**src/rtl/regfile_pkg.sv**
```systemverilog
// Shared widths, constants and arbiter state encoding for the register-file
// writeback controller.
package regfile_pkg;

  localparam int REG_ADDR_W      = 5;
  localparam int DATA_W          = 32;
  localparam int NUM_REGS        = 32;
  localparam int REGWRITE_EN_BIT = 1;

  typedef enum logic {
    LOAD_FIRST = 1'b0,
    ALU_FIRST  = 1'b1
  } arb_state_t;

endpackage

```
**src/rtl/wb_arbiter.sv**
```systemverilog
// Two-requester writeback arbiter. The load unit normally wins a tie. The ALU
// is promoted for one grant once it has waited STARVE_LIMIT cycles.
//
// state      | meaning
// LOAD_FIRST | wb1 (load) wins a tie; starvation of wb0 is being counted
// ALU_FIRST  | wb0 (ALU) wins a tie; left again after the first wb0 grant
module wb_arbiter
  import regfile_pkg::*;
#(
  parameter int STARVE_LIMIT = 4
) (
  input  logic clk_i,
  input  logic rst_n_i,
  input  logic wb0_valid_i,
  input  logic wb1_valid_i,
  output logic wb0_grant_o,
  output logic wb1_grant_o
);

  localparam int CNT_W = $clog2(STARVE_LIMIT + 1);
  localparam logic [CNT_W-1:0] LIMIT = CNT_W'(STARVE_LIMIT);

  arb_state_t       state_q, state_d;
  logic [CNT_W-1:0] starve_q, starve_d;

  // Grant selection, starvation counting and priority hand-over.
  always_comb begin
    wb0_grant_o = 1'b0;
    wb1_grant_o = 1'b0;
    starve_d    = starve_q;
    state_d     = state_q;

    // Grants are suppressed while reset is asserted.
    if (rst_n_i) begin
      if (state_q == ALU_FIRST) begin
        wb0_grant_o = wb0_valid_i;
        wb1_grant_o = wb1_valid_i & ~wb0_valid_i;
      end else begin
        wb1_grant_o = wb1_valid_i;
        wb0_grant_o = wb0_valid_i & ~wb1_valid_i;
      end
    end

    // The counter saturates at the limit so it can never wrap.
    if (wb0_grant_o) begin
      starve_d = '0;
    end else if (wb0_valid_i && (starve_q != LIMIT)) begin
      starve_d = starve_q + CNT_W'(1);
    end

    case (state_q)
      LOAD_FIRST: if (starve_d == LIMIT) state_d = ALU_FIRST;
      ALU_FIRST:  if (wb0_grant_o)       state_d = LOAD_FIRST;
      default:                           state_d = LOAD_FIRST;
    endcase
  end

  // Arbiter state register.
  always_ff @(posedge clk_i) begin
    if (!rst_n_i) begin
      state_q  <= LOAD_FIRST;
      starve_q <= '0;
    end else begin
      state_q  <= state_d;
      starve_q <= starve_d;
    end
  end

endmodule

```
**src/rtl/regfile_wb_scoreboard.sv**
```systemverilog
// Controller in front of the 32x32 register file: busy scoreboard with an
// outstanding-write limit, issue stall on RAW/WAW hazards, and a registered
// single write port fed by the two writeback requesters.
module regfile_wb_scoreboard
  import regfile_pkg::*;
#(
  parameter int MAX_PEND     = 8,
  parameter int STARVE_LIMIT = 4
) (
  input  logic                  clk_i,
  input  logic                  rst_n_i,
  input  logic                  issue_valid_i,
  input  logic [REG_ADDR_W-1:0] issue_rs_i,
  input  logic [REG_ADDR_W-1:0] issue_rt_i,
  input  logic [REG_ADDR_W-1:0] issue_rd_i,
  input  logic                  issue_wr_i,
  output logic                  issue_ready_o,
  input  logic                  wb0_valid_i,
  input  logic [REG_ADDR_W-1:0] wb0_addr_i,
  input  logic [DATA_W-1:0]     wb0_data_i,
  output logic                  wb0_ready_o,
  input  logic                  wb1_valid_i,
  input  logic [REG_ADDR_W-1:0] wb1_addr_i,
  input  logic [DATA_W-1:0]     wb1_data_i,
  output logic                  wb1_ready_o,
  output logic [1:0]            rf_regwrite_o,
  output logic [REG_ADDR_W-1:0] rf_waddr_o,
  output logic [DATA_W-1:0]     rf_wdata_o,
  output logic [NUM_REGS-1:0]   busy_o,
  output logic                  err_o
);

  localparam int PEND_W = $clog2(MAX_PEND + 1);
  localparam logic [PEND_W-1:0] PEND_MAX = PEND_W'(MAX_PEND);

  logic [NUM_REGS-1:0]   busy_q, busy_d;
  logic [PEND_W-1:0]     pend_q, pend_d;
  logic                  rf_we_q, rf_we_d;
  logic [REG_ADDR_W-1:0] rf_waddr_q, rf_waddr_d;
  logic [DATA_W-1:0]     rf_wdata_q, rf_wdata_d;
  logic                  err_q, err_d;

  logic                  grant_any;
  logic [REG_ADDR_W-1:0] grant_addr;
  logic [DATA_W-1:0]     grant_data;
  logic                  issue_set;
  logic                  commit_hit;

  wb_arbiter #(
    .STARVE_LIMIT (STARVE_LIMIT)
  ) u_arb (
    .clk_i       (clk_i),
    .rst_n_i     (rst_n_i),
    .wb0_valid_i (wb0_valid_i),
    .wb1_valid_i (wb1_valid_i),
    .wb0_grant_o (wb0_ready_o),
    .wb1_grant_o (wb1_ready_o)
  );

  // Issue acceptance from registered state only; a committing register
  // still reads busy, so it frees one cycle after its commit edge.
  always_comb begin
    issue_ready_o = rst_n_i
                  & ~busy_q[issue_rs_i]
                  & ~busy_q[issue_rt_i]
                  & ~(issue_wr_i & busy_q[issue_rd_i])
                  & ((pend_q < PEND_MAX) | ~issue_wr_i | (issue_rd_i == '0));
    issue_set     = issue_valid_i & issue_ready_o & issue_wr_i
                  & (issue_rd_i != '0);
  end

  // Writeback mux; grants are one-hot so wb0 selection is sufficient.
  always_comb begin
    grant_any  = wb0_ready_o | wb1_ready_o;
    grant_addr = wb0_ready_o ? wb0_addr_i : wb1_addr_i;
    grant_data = wb0_ready_o ? wb0_data_i : wb1_data_i;
  end

  // Next state for scoreboard, pending count, write port and error flag.
  // The commit happens on the edge after the write port is loaded.
  always_comb begin
    commit_hit = rf_we_q & busy_q[rf_waddr_q];

    busy_d = busy_q;
    if (commit_hit) busy_d[rf_waddr_q] = 1'b0;
    if (issue_set)  busy_d[issue_rd_i] = 1'b1;
    busy_d[0] = 1'b0;

    pend_d = pend_q;
    case ({issue_set, commit_hit})
      2'b10:   pend_d = pend_q + PEND_W'(1);
      2'b01:   pend_d = pend_q - PEND_W'(1);
      default: pend_d = pend_q;
    endcase

    // A write to r0 is consumed without touching the file.
    rf_we_d    = grant_any & (grant_addr != '0);
    rf_waddr_d = rf_we_d ? grant_addr : rf_waddr_q;
    rf_wdata_d = rf_we_d ? grant_data : rf_wdata_q;

    err_d = err_q | (rf_we_q & ~busy_q[rf_waddr_q]);
  end

  // State registers; reset drops any in-flight write.
  always_ff @(posedge clk_i) begin
    if (!rst_n_i) begin
      busy_q     <= '0;
      pend_q     <= '0;
      rf_we_q    <= 1'b0;
      rf_waddr_q <= '0;
      rf_wdata_q <= '0;
      err_q      <= 1'b0;
    end else begin
      busy_q     <= busy_d;
      pend_q     <= pend_d;
      rf_we_q    <= rf_we_d;
      rf_waddr_q <= rf_waddr_d;
      rf_wdata_q <= rf_wdata_d;
      err_q      <= err_d;
    end
  end

  // Register file drive.
  always_comb begin
    rf_regwrite_o                  = 2'b00;
    rf_regwrite_o[REGWRITE_EN_BIT] = rf_we_q;
    rf_waddr_o                     = rf_waddr_q;
    rf_wdata_o                     = rf_wdata_q;
    busy_o                         = busy_q;
    err_o                          = err_q;
  end

endmodule
```
**config.mk**
```make
export PLATFORM = asap7
export DESIGN_NAME = regfile_wb_scoreboard
export DESIGN_NICKNAME = d
export VERILOG_FILES = /design/src/rtl/regfile_pkg.sv /design/src/rtl/wb_arbiter.sv /design/src/rtl/regfile_wb_scoreboard.sv
export SDC_FILE = /design/constraint.sdc
export NUM_CORES = 1
export LEC_CHECK = 0
export BUFFER_PORTS_ARGS = -buffer_cell BUFx2_ASAP7_75t_R
export CORE_UTILIZATION = 28
export CORNER = BC
export DETAILED_ROUTE_END_ITERATION = 8
export GPL_ROUTABILITY_DRIVEN = 0
export PLACE_DENSITY = 0.58
export REMOVE_ABC_BUFFERS = 1
export SYNTH_ARGS = -nofsm -noshare
export SYNTH_HDL_FRONTEND = slang
export SYNTH_SLANG_ARGS = --single-unit
```
**constraint.sdc**
```tcl
# times in ps, capacitances in fF
create_clock -name clk_i -period 1030 [get_ports clk_i]
set_input_delay 309 -clock clk_i [delete_from_list [all_inputs] [get_ports clk_i]]
set_output_delay 309 -clock clk_i [all_outputs]
set_load 1 [all_outputs]
```
* Word level (Yosys, flattened, before mapping)
Cells that the tools add are included.
Word-level totals: flip-flop bits (word level) 79, bits of input ports 95, output and inout port bits 75, word-level logic and storage cells 84
Operators by class: add/sub/neg operators 3, $lt $le $gt $ge 7, eq/ne operators 4, mux-type cells 26, bitwise gates (word level) 28, reductions and logical operators 7
Operators with widths (count):
- $mux W32 | 3
- $and A32 B32 Y32 | 1
- $not A32 Y32 | 1
- $or A32 B32 Y32 | 1
- $lt A5 B6 Y1 const B | 4
- $bmux W1 S5 | 4
- $and A1 B1 Y1 | 13
- $mux W1 | 12
- $demux W1 S5 | 2
- $ge A5 B1 Y1 const B | 2
- $reduce_bool A5 Y1 | 2
- $not A1 Y1 | 8
- $pmux W4 S2 | 1
- $mux W3 | 2
- $logic_not A5 Y1 | 1
- $mux W5 | 1
- $add A4 B1 Y4 const B | 1
- $lt A4 B4 Y1 const B | 1
- $or A1 B1 Y1 | 4
- $sub A4 B1 Y4 const B | 1
- $add A3 B1 Y3 const B | 1
- $eq A3 B3 Y1 const B | 1
- $logic_and A1 B1 Y1 | 3
- $ne A3 B3 Y1 const B | 1
- 4 further kinds | 4

* Logic depth before layout (Yosys ltp)
Gate-level depths: netlist of run 1.
depth in word-level cells 12, gate-level depth with buffers 16

* Modules after synthesis
A second synthesis of run 1 with hierarchy kept.
Second synthesis, totals: cells, all modules 734, area total of the unflattened synthesis 82.056 µm²
Modules (own cells, without submodules):
- regfile_wb_scoreboard | instances 1, cells an instance 707, area each 78.834 µm²
- wb_arbiter | instances 1, cells an instance 27, area each 3.222 µm²

* Worst setup path before layout of run 1
OpenSTA, ideal clock, no wires.
path type input -> output, from in issue_rd_i[1], to out issue_ready_o, data arrival time 473.9 ps, setup slack 247.1 ps, stages 9, buffers on the path 2, path through BUFx6f -> BUFx12f -> NAND2x1 -> OA211x2 -> OA21x2 -> AO21x1 -> OA31x2 -> OR5x2 -> INVx4
On the way: cells in the longest elaborated chain, start to end 6, elaborated cells between the ends (all ways) 8, classes of those cells 2 x mux; 5 x bitwise; 1 x reduce/logical
RTL lines:
- from (decl) | RTL line regfile_wb_scoreboard.sv:15 | input logic [REG_ADDR_W-1:0] issue_rd_i,
- $bmux W1 S5 | RTL line regfile_wb_scoreboard.sv:66 | & ~(issue_wr_i & busy_q[issue_rd_i])
- $mux W1 (not written as such) | RTL line regfile_wb_scoreboard.sv:66
- $and A1 B1 Y1 | RTL line regfile_wb_scoreboard.sv:66
- $not A1 Y1 | RTL line regfile_wb_scoreboard.sv:66
- $and A1 B1 Y1 | RTL line regfile_wb_scoreboard.sv:66
- $and A1 B1 Y1 (*) | RTL line regfile_wb_scoreboard.sv:67 | & ((pend_q < PEND_MAX) | ~issue_wr_i | (issue_rd_i == '0));
- to (decl) | RTL line regfile_wb_scoreboard.sv:17 | output logic issue_ready_o,
Mark *: on every way between the ends. The rest lies on a longest branch, timed or not. The select of a mux whose other input is x is not followed.

* Final worst setup path of run 1
Ends and elaborated chain as after synthesis.

==> results of run 1 <==
## per-stage QoR
stage | power [mW] | cell area (µm²) | worst slack (ps) | utilization
finish | 0.3045 | 95.75 | 162.7 | 0.3299
global placement | 0.2094 | 93.43 | 176.5 | 0.3219
detailed placement | 0.2095 | 93.43 | 176.2 | 0.3219
global route | 0.3126 | 95.75 | 164.8 | 0.3299
CTS | 0.3056 | 95.75 | 175.2 | 0.3299
floorplan | 0.1807 | 77.32 | 225.5 | -
## power breakdown
part | total, mW | internal, mW | switching [mW]
Clock | 0.0995 | 0.0548 | 0.0447
Combinational | 0.0772 | 0.0392 | 0.0380
Sequential | 0.128 | 0.123 | 0.00478
Total | 0.305 | 0.217 | 0.0874
## cell families (layout without fill, tap and decap cells)
logic type / after synthesis / in the layout / synth area share
AND/OR/NAND/NOR: 258 / 258 / 0.2804
AO/OA/AOI/OAI: 247 / 247 / 0.3235
buffers and inverters: 161 / 288 / 0.1143
flip-flops: 78 / 78 / 0.2768
adder cells (fa/ha/maj): 1 / 1 / 0.002484
other: 1 / 2 / 0.0005324
XOR/XNOR: 1 / 1 / 0.001952
## layout make-up
cell class	instances	area (µm²)
sequential	78	22.74
clock buffer	14	2.143
tie	2	0.08748
clock inverter	2	0.1750
multi-input combinational	507	49.98
timing repair buffer	170	12.44
fill	1487	194.5
inverter	102	4.505
tap	126	3.674
## registers in the layout, indices dropped and copies added, names as in the netlist
name	cells
u_arb.state_q	1
rf_waddr_o	5
u_arb.starve_q	3
rf_we_q	1
busy_o	31
err_o	1
rf_wdata_o	32
pend_q	4
## worst max path at each step
stage	start	endpoint	slack [ps]	depth (start not counted)
2_1_floorplan	rst_n_i	wb0_ready_o	226	3
3_3_place_gp	issue_rd_i[1]	issue_ready_o	176	9
3_5_place_dp	issue_rd_i[1]	issue_ready_o	176	9
4_1_cts	issue_rd_i[1]	issue_ready_o	175	9
5_1_grt	issue_rd_i[1]	issue_ready_o	165	9
6_report	issue_rd_i[1]	issue_ready_o	163	9
## routing by layer
| layer | up-vias | share of wire | track usage | routed length (µm) |
|---|---|---|---|---|
| M1 | 2813 | - | - | - |
| M4 | 58 | 0.16 | 0.04800 | 370 |
| M3 | 506 | 0.42 | 0.1331 | 992 |
| M2 | 3696 | 0.41 | 0.1829 | 966 |
| M7 | - | 0 | 0 | 0 |
| M5 | 0 | 0.020 | 0.01490 | 48 |
| M6 | 0 | 0 | 0 | 0 |
## placed cells by master, fill, tap and decap left out, types with 9 or more instances in the layout
cell	synthesis	final
BUFx2	47	167
AO21x1	89	89
NAND2x1	64	64
OAI21x1	22	22
NOR2x1	36	36
AND3x1	26	26
OA21x2	20	20
OR3x1	56	56
BUFx4	0	9
OA211x2	79	79
OR4x1	12	12
AOI21x1	18	18
DFFHQNx1	78	78
AND2x2	52	52
INVx1	101	101
==> flow_metrics.tcl, run 1 <==
set metrics [dict create \
    outcome "finished clean" \
    cts_inserted_buffers 9 \
    syn_area_per_cell_um2 0.1100 \
    hold_end "err_o" \
    start_util 0.2831 \
    reg2reg_to "rf_waddr_o[2]" \
    synth_common_cells "101 x INVx1, 89 x AO21x1, 79 x OA211x2, 78 x DFFHQNx1, 64 x NAND2x1" \
    wire_per_inst_um 2.376 \
    timing.setup.tns_ps 0 \
    hold-path-cell-count 1 \
    leakagePower_nw 62.74 \
    dp_cells 985 \
    root_buffer "BUFx4" \
    synth_cell_type_count 33 \
    ys_top_cells_by_area "DFFHQNx1 28%, OA211x2 11%, AO21x1 9.5%, NAND2x1 6.8%, OR3x1 6.0%" \
    reg2regPathDepth 7 \
    grt_overflow 0 \
    synth.most_common_cell "INVx1" \
    insertion_delay_ps 49 \
    crit_path_end_kind "primary output" \
    cts.sinks 78 \
    layout-drive-gt1-share 0.4000 \
    fin_skew_ps 3.376 \
    ys.flop_type "DFFHQNx1" \
    drv_slew 0 \
    synth-seq-cells 78 \
    finalSetupViolations 0 \
    period_needed_ps 867.3 \
    rsz0062_at_grt "false" \
    crit_required_ps 721 \
    first_pass_iters 4 \
    seq_area_frac_synth 0.2768 \
    hold_path_class "reg -> reg" \
    synth_warnings 1 \
    clkTransAtPathRegs_ps 19 \
    ios 170 \
    crit_fanout 42 \
    r2r_slack_ps 598 \
    cpMostUsedCell "BUFx2" \
    chipWidth_um 19.13 \
    syn_area_um2 82.16 \
    fin_cells 1001 \
    worst_ir_drop_vdd_mv 1.112 \
    hold_buffers 0 \
    viasPerCell 7.066 \
    cts.path.max_buffers 2 \
    startpoint_type "input pin" \
    cp_top_family "buffers and inverters" \
    async_flop_share 0 \
    core-area_um2 290.3 \
    diodes 0 \
    drtIter0Drc 186 \
    r2r_start "u_arb.state_q" \
    synth_top_cell_by_area "DFFHQNx1" \
    grt_pass1_vias 6364 \
    path_class "in -> out" \
    h-tree-depth 3 \
    hold_viol 0 \
    cap_violations 0 \
    hold_ws_ps 37.43 \
    slowest_stage "BUFx2" \
    drc 0 \
    wl_mm 2.378 \
    max_stage_delay_ps 51 \
    syn_inst 747 \
    arrival_ps 558 \
    port_buffers 167 \
    syn_to_final_growth_pct 16.54 \
    post_cts_resized 0 \
    worst_pin_slew_ps 209.3 \
    grt_pass1_wl_mm 3.514 \
    p_per_area_mw_per_mm2 3181 \
    dp_hpwl_mm 1.807 \
    rows 63 \
    nets 966 \
    grt_max_degree 65 \
    crit_chain "BUFx2 > NOR2x1 > AO21x1 > AO221x1 > AO22x1 > OA31x2 > OR5x2 > INVx4 > BUFx2" \
    ant_nets 0 \
    slew_headroom 0.3461 \
    synth_top_area_share 0.2768 \
    min_from "err_o" \
    period_share 0.8420 \
    cts_tree "built" \
    via_count 7073 \
    crit_buf_inv 3 \
    track_usage 0.07683 \
    die_area_um2 365.9 \
    dieHeight_um 19.13 \
    fmax_mhz 1153 \
    cts_setup_buffers 0 \
]
Note: power is estimated with default switching activity, not from simulation.
==> inputs of run 2 (changes only) <==
Clock period 1030 ps to 910 ps, I/O delays scaled along.
==> flow_metrics.tcl, run 2 (synthesized netlist as in run 1, its figures left out) <==
set metrics [dict create \
    wire_per_inst_um 2.349 \
    drc 0 \
    crit_buf_inv 3 \
    cpMostUsedCell "BUFx2" \
    crit_chain "BUFx2 > NOR2x1 > AO21x1 > AO221x1 > AO22x1 > OA31x2 > OR5x2 > INVx4 > BUFx2" \
    crit_fanout 42 \
    power.share.clock 0.294 \
    arrival_ps 516 \
    crit_path_end_kind "primary output" \
    track_usage 0.07658 \
    clkTransAtPathRegs_ps 20 \
    root_buffer "BUFx4" \
    combPwrFrac 0.265 \
    grt_max_degree 43 \
    h-tree-depth 3 \
    core-area_um2 290.3 \
    swShare 0.3080 \
    syn_to_final_growth_pct 16.49 \
    rsz0062_at_grt "false" \
    diodes 0 \
    hold_ws_ps 36.57 \
    slowest_stage "BUFx2" \
    post_cts_resized 0 \
    via_count 7061 \
    intPower_mw 0.2269 \
    cts_inserted_buffers 9 \
    outcome "finished clean" \
    drtIter0Drc 146 \
    path_class "in -> out" \
    startpoint_type "input pin" \
    cts.sinks 78 \
    cts_tree "built" \
    worst_ir_drop_vdd_mv 0.8152 \
    chipWidth_um 19.13 \
    period_needed_ps 788.8 \
    ant_nets 0 \
    gr-usage-m4 0.04950 \
    dieHeight_um 19.13 \
    ios 170 \
    power_frac_seq 0.441 \
    hold_path_class "reg -> reg" \
    fmax_mhz 1268 \
    cts_setup_buffers 0 \
    p_per_area_mw_per_mm2 3426 \
    route.layer.m2.wl_um 954 \
    r2r_slack_ps 520 \
    wl_mm 2.356 \
    wl_m3_um 990 \
    port_buffers 167 \
    cts.path.max_buffers 2 \
    viasPerCell 7.040 \
    cp_top_family "buffers and inverters" \
    hold_buffers 0 \
    m3_usage 0.1335 \
    insertion_delay_ps 50 \
    first_pass_iters 4 \
    largest_register_ffs 32 \
    nets 968 \
    timing.setup.tns_ps 0 \
    layout-drive-gt1-share 0.4014 \
    period_share 0.8669 \
    groute.layer.m2.usage 0.1828 \
    die_area_um2 365.9 \
    dp_hpwl_mm 1.815 \
    max_stage_delay_ps 55 \
    drv_slew 0 \
    min_from "err_o" \
    dr_wl_m4_um 370 \
    start_util 0.2831 \
    leakagePower_nw 62.43 \
    r2r_start "u_arb.state_q" \
    dp_cells 987 \
    final_common_cell "BUFx2" \
    p_sw_mw 0.1010 \
    finalSetupViolations 0 \
    hold_end "err_o" \
    cap_violations 0 \
    reg2regPathDepth 8 \
    fin_skew_ps 3.751 \
    worst_pin_slew_ps 205.2 \
    hold_viol 0 \
    rows 63 \
    grt_overflow 0 \
    final_cell_mix "168 x BUFx2, 101 x INVx1, 89 x AO21x1, 79 x OA211x2, 78 x DFFHQNx1" \
    crit_required_ps 637 \
    busiest_layer "M2" \
    hold-path-cell-count 1 \
    reg2reg_to "rf_waddr_o[2]" \
    fin_cells 1003 \
    grt_pass1_vias 6299 \
    grt_pass1_wl_mm 3.505 \
    slew_headroom 0.3587 \
]
-- run 2: how the worst max path moves through the flow --
| stage | start | to | slack, ps | cells after the start |
|---|---|---|---|---|
| after floorplan | rst_n_i | wb0_ready_o | 178 | 3 |
| after global placement | issue_rd_i[1] | issue_ready_o | 129 | 9 |
| after detailed placement | issue_rd_i[1] | issue_ready_o | 128 | 9 |
| after CTS | issue_rd_i[1] | issue_ready_o | 127 | 9 |
| after global routing | issue_rd_i[1] | issue_ready_o | 116 | 9 |
| final | issue_rd_i[1] | issue_ready_o | 121 | 9 |
-- run 2: stage by stage --
step                      power (mW)  cell area [µm²]  setup slack (ps)    util
after detailed placement      0.2367            93.60             128.0  0.3225
after CTS                     0.3298            95.70             127.4  0.3297
after global routing          0.3376            95.70             116.5  0.3297
after floorplan               0.2045            77.32             177.5       -
final                         0.3279            95.70             121.2  0.3297
after global placement        0.2366            93.60             128.5  0.3225
-- run 2: cell type report --
class / instances / area, µm²
tie: 2 / 0.08748
tap: 126 / 3.674
clock inverter: 5 / 0.6707
multi-input combinational: 507 / 49.98
timing repair buffer: 172 / 12.61
fill: 1449 / 194.6
sequential: 78 / 22.74
clock buffer: 11 / 1.429
inverter: 102 / 4.505
-- run 2: power by group through the flow --
stage | clock, mW | combinational, mW | sequential [mW]
3_3_place_gp | 0 | 0.0872 | 0.149
4_1_cts | 0.0978 | 0.0875 | 0.144
5_1_grt | 0.101 | 0.0917 | 0.145
6_report | 0.0964 | 0.0870 | 0.145
2_1_floorplan | 0 | 0.0557 | 0.149
3_5_place_dp | 0 | 0.0873 | 0.149
-- run 2: routing by layer --
| layer | part of all wire | vias to the layer above |
|---|---|---|
| M7 | 0 | - |
| M6 | 0 | 0 |
| M5 | 0.017 | 2 |
| M4 | 0.16 | 66 |
| M3 | 0.42 | 508 |
| M2 | 0.40 | 3668 |
| M1 | - | 2817 |
==> inputs of run 3 (changes only) <==
Settings changed: RECOVER_POWER from default to 100.
==> flow_metrics.tcl, run 3 (synthesized netlist as in run 1, its figures left out) <==
set metrics [dict create \
    outcome "finished clean" \
    fmax_mhz 1263 \
    cts_tree "built" \
    grt_pass1_vias 6299 \
    h-tree-depth 3 \
    final_cell_mix "171 x BUFx2, 101 x INVx1, 89 x AO21x1, 79 x OA211x2, 78 x DFFHQNx1" \
    root_buffer "BUFx4" \
    min_from "err_o" \
    finalWorstSetupSlack_ps 118.1 \
    timing.setup.tns_ps 0 \
    hold_path_class "reg -> reg" \
    final_cell_area_um2 95.59 \
    dieHeight_um 19.13 \
    diodes 0 \
    track_usage 0.07658 \
    core-area_um2 290.3 \
    dp_hpwl_mm 1.815 \
    crit_fanout 42 \
    arrival_ps 519 \
    crit_required_ps 637 \
    ant_nets 0 \
    finalSetupViolations 0 \
    grt_max_degree 43 \
    period_needed_ps 791.9 \
    worst_ir_drop_vdd_mv 0.8148 \
    ios 170 \
    drtIter0Drc 158 \
    cts.path.max_buffers 2 \
    dp_cells 987 \
    grt_overflow 0 \
    fin_skew_ps 3.700 \
    crit_start "issue_rd_i[1]" \
    drc 0 \
    slew_headroom 0.3522 \
    cts_inserted_buffers 9 \
    nets 968 \
    cap_violations 0 \
    layout-drive-gt1-share 0.3991 \
    utilization 0.3293 \
    via_count 7071 \
    leakagePower_nw 62.23 \
    cts_setup_buffers 0 \
    p_per_area_mw_per_mm2 3427 \
    rsz0062_at_grt "false" \
    insertion_delay_ps 50 \
    chipWidth_um 19.13 \
    die_area_um2 365.9 \
    crit_path_end_kind "primary output" \
    first_pass_iters 4 \
    drv_slew 0 \
    hold_buffers 0 \
    rows 63 \
    r2r_start "u_arb.state_q" \
    port_buffers 167 \
    startpoint_type "input pin" \
    final_common_cell "BUFx2" \
    post_cts_resized 0 \
    grt_pass1_wl_mm 3.505 \
    hold_ws_ps 36.50 \
    r2r_slack_ps 506 \
    fin_cells 1003 \
    start_util 0.2831 \
    largest_register_ffs 32 \
    clkTransAtPathRegs_ps 20 \
    p_total_mw 0.3276 \
    path_class "in -> out" \
    place_area_um2 93.60 \
    hold_viol 0 \
    cts.sinks 78 \
    period_share 0.8702 \
    worst_pin_slew_ps 207.3 \
    wire_per_inst_um 2.364 \
    place_ws_ps 128.0 \
    syn_to_final_growth_pct 16.34 \
    wl_mm 2.371 \
    viasPerCell 7.050 \
]
==> run 3: changes by cell type in the layout (fill, tap and decap cells not counted) <==
cell / delta
BUFx2: +3
BUFx3: -3
NAND2x1: +1
NAND2x2: -1
OR5x1: +1
OR5x2: -1
==> run 3: report_power, final <==
group          internal, mW  switching (mW)  total, mW
registers             0.139         0.00537      0.145
logic                0.0440          0.0428     0.0869
clock network        0.0436          0.0525     0.0961
==> run 3: metal layers <==
layer  track usage  wire [µm]
M6               0          0
M2          0.1828        969
M5         0.01132         40
M3          0.1335       1008
M7               0          0
M4         0.04950        353
==> run 3: cell type report <==
type / instances / area [µm²]
well taps: 126 / 3.674
clock buffers: 11 / 1.429
multi-input cells: 507 / 49.91
repair buffers: 172 / 12.57
clock inverters: 5 / 0.6707
tie cells: 2 / 0.08748
flip-flops and latches: 78 / 22.74
inverters: 102 / 4.505
fillers: 1450 / 194.7
==> run 3: critical path, stage by stage <==
cell     delay, ps
BUFx2           55
NOR2x1          22
AO21x1          19
AO221x1         19
AO22x1          20
OA31x2          17
OR5x1           48
INVx4           13
BUFx2           16
==> run 3: path summary, 6_finish.rpt <==
check	endpoint	cells after the start
worst min register to register	err_o	1
worst max-delay path	issue_ready_o	9
worst min-delay path	err_o	1
worst max register to register	rf_waddr_o[2]	8
